**src/rtl/vector_activation.sv**
```systemverilog
// rtl/vector_activation.sv - captures a packed vector and applies hard sigmoid/tanh one element per cycle
// Optional ACT_BIAS_EN adds a per-element saturating bias applied before activation.
module vector_activation #(
  parameter int NROW = 16,
  parameter int QN = 6,
  parameter int QM = 11,
  localparam int BITWIDTH = QN + QM + 1,
  localparam int LAYER_BITWIDTH = BITWIDTH * NROW
) (
  input  logic                      clk,
  input  logic                      reset,
  input  logic                      dataReady,
  input  logic [LAYER_BITWIDTH-1:0] inputVector,
`ifdef ACT_BIAS_EN
  input  logic [LAYER_BITWIDTH-1:0] biasVector,
`endif
  input  logic                      actSel,
  output logic                      busy,
  output logic                      outputValid,
  output logic                      overrun,
  output logic [LAYER_BITWIDTH-1:0] outputVector
);

  localparam int IDXW = (NROW > 1) ? $clog2(NROW) : 1;
  localparam logic [IDXW-1:0] LAST = IDXW'(NROW - 1);
  localparam logic signed [BITWIDTH-1:0] POS_ONE = BITWIDTH'(1 << QM);
  localparam logic signed [BITWIDTH-1:0] NEG_ONE = -POS_ONE;
  localparam logic signed [BITWIDTH:0] ONE_W = (BITWIDTH + 1)'(1 << QM);
  localparam logic signed [BITWIDTH:0] HALF_W = (BITWIDTH + 1)'(1 << (QM - 1));

  typedef enum logic [1:0] {IDLE, CALC, DONE} state_t;

  state_t                     state;
  logic [IDXW-1:0]            idx;
  logic                       sel_q;
  logic signed [BITWIDTH-1:0] work [NROW];
  logic signed [BITWIDTH-1:0] cur_x;
  logic signed [BITWIDTH-1:0] act_val;
`ifdef ACT_BIAS_EN
  logic signed [BITWIDTH-1:0] bias [NROW];
  logic [BITWIDTH:0]          sum;
`endif

  // Sigmoid sum is one bit wider than the element so the clamp sees the true sign.
  function automatic logic signed [BITWIDTH-1:0] activate(input logic signed [BITWIDTH-1:0] x,
                                                          input logic tanh_sel);
    logic signed [BITWIDTH:0] s;
    activate = x;
    if (tanh_sel) begin
      if (x > POS_ONE) activate = POS_ONE;
      else if (x < NEG_ONE) activate = NEG_ONE;
    end else begin
      s = ($signed({x[BITWIDTH-1], x}) >>> 2) + HALF_W;
      if (s[BITWIDTH]) activate = '0;
      else if (s > ONE_W) activate = POS_ONE;
      else activate = s[BITWIDTH-1:0];
    end
  endfunction

  always_comb begin
    cur_x = work[idx];
`ifdef ACT_BIAS_EN
    sum = {work[idx][BITWIDTH-1], work[idx]} + {bias[idx][BITWIDTH-1], bias[idx]};
    if (sum[BITWIDTH] != sum[BITWIDTH-1])
      cur_x = sum[BITWIDTH] ? {1'b1, {(BITWIDTH-1){1'b0}}} : {1'b0, {(BITWIDTH-1){1'b1}}};
    else
      cur_x = sum[BITWIDTH-1:0];
`endif
    act_val = activate(cur_x, sel_q);
  end

  always_ff @(posedge clk or negedge reset) begin
    if (!reset) begin
      state        <= IDLE;
      idx          <= '0;
      sel_q        <= 1'b0;
      busy         <= 1'b0;
      outputValid  <= 1'b0;
      overrun      <= 1'b0;
      outputVector <= '0;
      for (int k = 0; k < NROW; k++) begin
        work[k] <= '0;
`ifdef ACT_BIAS_EN
        bias[k] <= '0;
`endif
      end
    end else begin
      outputValid <= 1'b0;
      case (state)
        IDLE, DONE: begin
          if (dataReady) begin
            for (int k = 0; k < NROW; k++) begin
              work[k] <= inputVector[k*BITWIDTH +: BITWIDTH];
`ifdef ACT_BIAS_EN
              bias[k] <= biasVector[k*BITWIDTH +: BITWIDTH];
`endif
            end
            sel_q <= actSel;
            idx   <= '0;
            busy  <= 1'b1;
            state <= CALC;
          end else begin
            state <= IDLE;
          end
        end
        CALC: begin
          if (dataReady) overrun <= 1'b1;
          work[idx] <= act_val;
          if (idx == LAST) begin
            // The last element is merged in directly since work[] updates on this same edge.
            for (int k = 0; k < NROW; k++)
              outputVector[k*BITWIDTH +: BITWIDTH] <= (idx == IDXW'(k)) ? act_val : work[k];
            idx         <= '0;
            busy        <= 1'b0;
            outputValid <= 1'b1;
            state       <= DONE;
          end else begin
            idx <= idx + 1'b1;
          end
        end
        default: state <= IDLE;
      endcase
    end
  end

endmodule
```
**config.mk**
```make
export PLATFORM = ihp-sg13g2
export DESIGN_NAME = vector_activation
export DESIGN_NICKNAME = d
export VERILOG_FILES = /design/src/rtl/vector_activation.sv
export SDC_FILE = /design/constraint.sdc
export NUM_CORES = 1
export LEC_CHECK = 0
export ABC_AREA = 1
export ABC_CLOCK_PERIOD_IN_PS = 2000
export BUFFER_PORTS_ARGS = -buffer_cell sg13g2_buf_4
export CORE_ASPECT_RATIO = 1.25
export CORE_UTILIZATION = 56
export CTS_CLUSTER_SIZE = 7
export DETAILED_ROUTE_END_ITERATION = 6
export HOLD_SLACK_MARGIN = 0.12
export PLACE_DENSITY_LB_ADDON = 0.08
export SYNTH_ARGS = -nofsm -noshare
export SYNTH_HDL_FRONTEND = slang
export SYNTH_SLANG_ARGS = --single-unit
```
**constraint.sdc**
```tcl
create_clock -name clk -period 2 [get_ports clk]
set_input_delay 0.4 -clock clk [delete_from_list [all_inputs] [get_ports clk]]
set_output_delay 0.4 -clock clk [all_outputs]
set_load 0.02 [all_outputs]
```
* Word-level counts from Yosys, hierarchy flattened
Index checks and enable logic that the tools add are counted.
** Word-level totals
- Bits in registers :: 586
- Input port bits :: 292
- Output and inout port bits :: 291
- Logic and storage cells :: 99
** Operators by class
- Add/subtract/negate cells :: 2
- Order comparisons :: 5
- Eq/ne operators :: 19
- Muxes and demuxes :: 39
- Bitwise gates (word level) :: 1
- Reduce and logical (&&, ||, !) cells :: 10
** Operators by type and width (number)
- 288-bit case mux with 2 select lines :: 1
- 18-bit two-way mux :: 23
- 288-bit bitwise mux :: 1
- 288-bit two-way mux :: 1
- 18-bit binary-select mux with 4-bit select :: 1
- 18-bit demux with 4-bit select :: 1
- 4-bit == test (second input constant) :: 8
- 18-bit by 13-bit > comparator with 1-bit output (second input constant) :: 1
- 18-bit by 12-bit < comparator with 1-bit output (second input constant) :: 1
- 16-bit by 12-bit adder with 17-bit output (second input constant) :: 1
- 17-bit by 13-bit > comparator with 1-bit output (second input constant) :: 1
- 4-bit by 3-bit == test with 1-bit output (second input constant) :: 4
- 4-bit by 2-bit == test with 1-bit output (second input constant) :: 2
- 4-bit two-way mux :: 2
- 4-bit case mux with 2 select lines :: 1
- 2-bit AND reduction :: 4
- 5-bit greater-or-equal comparator (second input constant) :: 1
- 5-bit by 1-bit < comparator with 1-bit output (second input constant) :: 1
- 1-bit two-way mux :: 5
- 4-bit inverter with 5-bit output :: 1
- 4-bit by 1-bit adder with 4-bit output (second input constant) :: 1
- 4-bit by 1-bit == test with 1-bit output (second input constant) :: 1
- 4-bit zero test :: 1
- 2-bit inequality test (second input constant) :: 2
- other kinds (10) :: 10

* Longest topological paths before layout
- Depth in word-level cells :: 11
- Depth in mapped cells :: 25
- Gate-level depth less buffers :: 20

* Worst setup path after synthesis
OpenSTA, ideal clock, no wires.
- Kind :: register to register
- Start point :: register idx[0]
- End point :: register work[153] (netlist name)
- Setup time :: 0.118 ns
- Arrival :: 1.669 ns
- Required time :: 1.882 ns
- Path slack :: 0.213 ns
- Cell stages (with the launch flop) :: 21
- Path buffers :: 9
- Period minus slack after synthesis :: 1.787 ns
- Path through :: dfrbpq_1 -> buf_16 -> buf_16 -> nor2_2 -> buf_16 -> buf_16 -> buf_16 -> buf_16 -> a22oi_1 -> nand2_1 -> a22oi_1 -> nand2_2 -> a21oi_1 -> and2_1 -> buf_8 -> nand3_1 -> nand2_2 -> buf_8 -> buf_16 -> nand2_2 -> nand2_2
** On the way
- Word-level cells in the longest chain between the ends :: 11
- Elaborated cells between the ends (all ways) :: 20
- Classes of those cells :: add/sub: 1; order compare: 5; mux: 12; bitwise: 1; reduce/logical: 1
** RTL lines
- start, declared :: RTL line 34 : logic [IDXW-1:0] idx;
- start signal, assigned :: RTL line 118 : idx <= idx + 1'b1;
- 4-bit inverter with 5-bit output (not written as such) (*) :: RTL line 61, 108
- 18-bit binary-select mux with 4-bit select :: RTL line 61 : cur_x = work[idx];
- 18-bit two-way mux (not written as such) (2 in series) :: RTL line 61
- 16-bit by 12-bit adder with 17-bit output :: RTL line 53 : s = ($signed({x[BITWIDTH-1], x}) >>> 2) + HALF_W;
- 17-bit by 13-bit > comparator with 1-bit output :: RTL line 55 : else if (s > ONE_W) activate = POS_ONE;
- 18-bit two-way mux :: RTL line 55
- 18-bit two-way mux :: RTL line 54 : if (s[BITWIDTH]) activate = '0;
- 18-bit two-way mux :: RTL line 49 : if (tanh_sel) begin
- 288-bit bitwise mux (*) :: RTL line 108 : work[idx] <= act_val;
- 288-bit case mux with 2 select lines (*) :: RTL line 89 : case (state)
- end signal, assigned by index :: RTL line 93 : work[k] <= inputVector[k*BITWIDTH +: BITWIDTH];
- end signal, assigned by index :: RTL line 108
- end, declared :: RTL line 36 : logic signed [BITWIDTH-1:0] work [NROW];
Mark *: on every way between the ends. The rest lies on a longest branch, timed or not. The select of a mux whose other input is x is not followed.
A chain may end at the register's enable or synchronous reset.

* Final worst setup path
- Start point :: register idx[0]
- End point :: register work[110] (netlist name)
Same word-level chain as after synthesis.

==> results.md <==
- Cts hold-fix bufs: 0
- Grt ovf: 0
- Fmax: 452.2 MHz
- H-Tree Depth: 4
- Worst path required time: 2.22 ns
- GRT Resource Usage Total: 16.94%
- Post-synth top area share: 54.18%
- Initial Util: 56.45%
- P_sw: 19.66 mW
- Drt via density: 6.540
- Final setup viols: 204
- Synth cell types: 26
- Count of pins over their slew limit: 0
- Tightest Hold Check Type: in2reg
- Slowest cell on the critical path: dfrbpq_2
- Crit path max fanout: 8
- P per Cell Area: 880.5 mW/mm2
- Synth top cells by count: 581 x dfrbpq_1, 511 x nand2_1, 316 x inv_1
- Worst slew pin tran: 0.5345 ns
- Layout Skew: 0.01002 ns
- Synth Register Bits: 581
- Layout cell share with drive strength beyond 1: 34.24%
- Initial DRT Pass Iterations: 5
- Antenna Cells: 0
- Failing checks: max-fanout violations, negative setup slack
- Switch share: 32.02%
- CTS Sinks: 581
- Final wirelength: 158.0 mm
- Mapped Avg Cell Area: 16.51 um2
- Die Footprint: 0.1166 mm2
- CP startpoint kind: register
- Num CTS Buffers: 100
- Worst Hold Depth: 3
- Flop2flop setup slack: -0.21 ns
- Wire per inst: 37.16 um
- Largest net degree at the start of global routing: 17
- Clk pwr share: 19.5%
- Final min period: 2.212 ns
- Synthesized net count: 3475
- Die span in y: 377.5 um
- Internal cell power: 41.74 mW
- Global-route wire length before repair: 223.0 mm
- Post-layout instance area: 0.06974 mm2
- Crit path DAT: 2.43 ns
- Vias: 27810
- Part of the power in registers: 42.7%
- Max incr delay on CP: 0.21 ns
- Period utilization: 110.6%
- Max-slew headroom: 78.68%
- Tap Cells: 0
- Nets: 4533
- CP endpoint kind: register
- Synthesized area: 0.05254 mm2
- Via count of the first global-routing pass: 27100
- CTS tree: built
- RSZ-0062 raised after global routing: yes
- Worst skew pair latency: 0.34 ns
- Iter 0 DRT Violations: 2057
- Rows: 90
- Initial antenna violation count: 0
- Top cells by area, synth: dfrbpq_1 54%, nand2_1 7.1%, a22oi_1 6.5%
- Hold Fails Final Rpt: 0
- Setup WS pre-CTS: -0.2734 ns
- Ys flop type: dfrbpq_1
- Final WS setup: -0.2116 ns
- Cell mode on critical path: nand2_2
- CP bufs+invs: 8
- Post-DRT Antenna Nets: 0
- Clock buffer depth: 3
- Core footprint: 0.09308 mm2
- Residual DRC: 0
- Count leader, synth: dfrbpq_1
- Placed Area: 0.06240 mm2
- GP Congestion: 0.6265
- Synth area leader: dfrbpq_1
- Max-Cap Viols: 0
- Worst-path clk slew: 0.03 ns
- Hpwl dp: 127.4 mm
- Cells after Synth: 3183
- R2R depth: 25
- Layout area overhead: 32.72%
- Clock root buffer: buf_16
- Sequential area share after synthesis: 54.18%
- VDD IR max: 0.03222 V
- Die width: 309.0 um
- Port Buf Inserts: 582
- Final core utilization: 74.92%
- YS warnings: 1
- Gate power share: 37.8%
- Status: finished, violations left
- Pins over their fanout limit: 1
- Io pins: 583
- Top delay family on crit path: simple AND/OR/NAND/NOR gates
- FILL cells: 3903
- Cell count along the critical path: 25
- Kind of critical path: reg2reg
- Leakage: 2119 nW
[power groups by stage]
stage                     logic (mW)  clock network (mW)  registers (mW)
after floorplan                 11.0                   0            26.4
after global placement          19.6                   0            26.1
after detailed placement        20.1                   0            26.2
after CTS                       21.2                11.9            26.1
after global routing            24.7                12.4            26.6
final                           23.2                12.0            26.2
[tightest hold or removal path, stage by stage]
cell     delay (ns)
buf_4          0.06
nand2_1        0.04
o21ai_1        0.04
[registers in the layout (all words and copies together) (netlist names)]
name	flops
outputValid	1
busy	1
state	2
work	288
idx	4
overrun	1
sel_q	1
outputVector	283
[final timing paths]
path,endpoint,startpoint
setup / recovery,work[110],idx[0]
setup reg to reg,work[110],idx[0]
max in group asynchronous,outputVector[113],reset
hold reg to reg,outputVector[104],outputVector[104]
min in group asynchronous,outputVector[33],reset
hold / removal,sel_q,actSel
[placed cells by master, fill, tap and decap left out]
master / Yosys / routed
inv_16: 2 / 2
inv_2: 14 / 16
buf_2: 54 / 76
nor2b_1: 12 / 10
dfrbpq_2: 0 / 2
a21oi_1: 260 / 255
buf_8: 34 / 77
buf_4: 26 / 596
and2_2: 0 / 1
nand2b_1: 1 / 1
nor2b_2: 2 / 4
nand2_1: 511 / 357
a21o_1: 35 / 35
nand2_2: 305 / 459
nor2_1: 147 / 109
nor2_2: 51 / 89
inv_4: 2 / 3
buf_1: 119 / 453
mux2_1: 15 / 15
o21ai_1: 309 / 309
inv_1: 316 / 313
nor3_2: 1 / 1
nand3_1: 47 / 47
dfrbpq_1: 581 / 579
a21oi_2: 1 / 6
a22oi_1: 313 / 313
buf_16: 24 / 124
[cells by family (layout without fill, tap and decap cells)]
group | after synthesis | in the layout | share of synthesized area [%]
and+or+nand+nor | 1078 | 1078 | 17.60
AOI/OAI and AO/OA | 918 | 918 | 17.16
buffers and inverters | 591 | 1660 | 10.53
DFF | 581 | 581 | 54.18
muxes | 15 | 15 | 0.5181
[routing by layer]
layer | part of all wire [%] | global-route usage (%) | routed length [um] | vias to the layer above
Metal1 | - | - | - | 13130
Metal2 | 47 | 40.04 | 74430 | 13260
Metal3 | 45 | 27.50 | 71670 | 1380
Metal4 | 7.4 | 1.334 | 11640 | 40
Metal5 | 0.17 | 0 | 266 | -
[final cells by class]
type | count | area, um2 | area share, %
Clock buffer | 113 | 5126 | 7.350
Inverter | 334 | 1921 | 2.755
Multi-Input combinational cell | 2011 | 19280 | 27.65
Sequential cell | 581 | 28470 | 40.82
Timing Repair Buffer | 1213 | 14940 | 21.43
[repair_timing]
item | in CTS | in global routing
setup endpoints to repair | 262 | 306
pin swaps | 46 | 48
setup buffers | 34 | 50
resized for setup | 113 | 185
[per-stage QoR]
stage | power, mW | std cells | hold slack, ns | setup TNS (ns)
after floorplan | 37.36 | 3183 | 0.2797 | 0
after global placement | 45.71 | 4057 | 0.2814 | -29.30
after detailed placement | 46.23 | 4058 | 0.2833 | -38.67
after CTS | 59.29 | 4204 | 0.1841 | -12.53
after global routing | 63.62 | 4252 | 0.2000 | -52.48
final | 61.41 | 4252 | 0.2326 | -27.58
(Power assumes the default switching activity.)
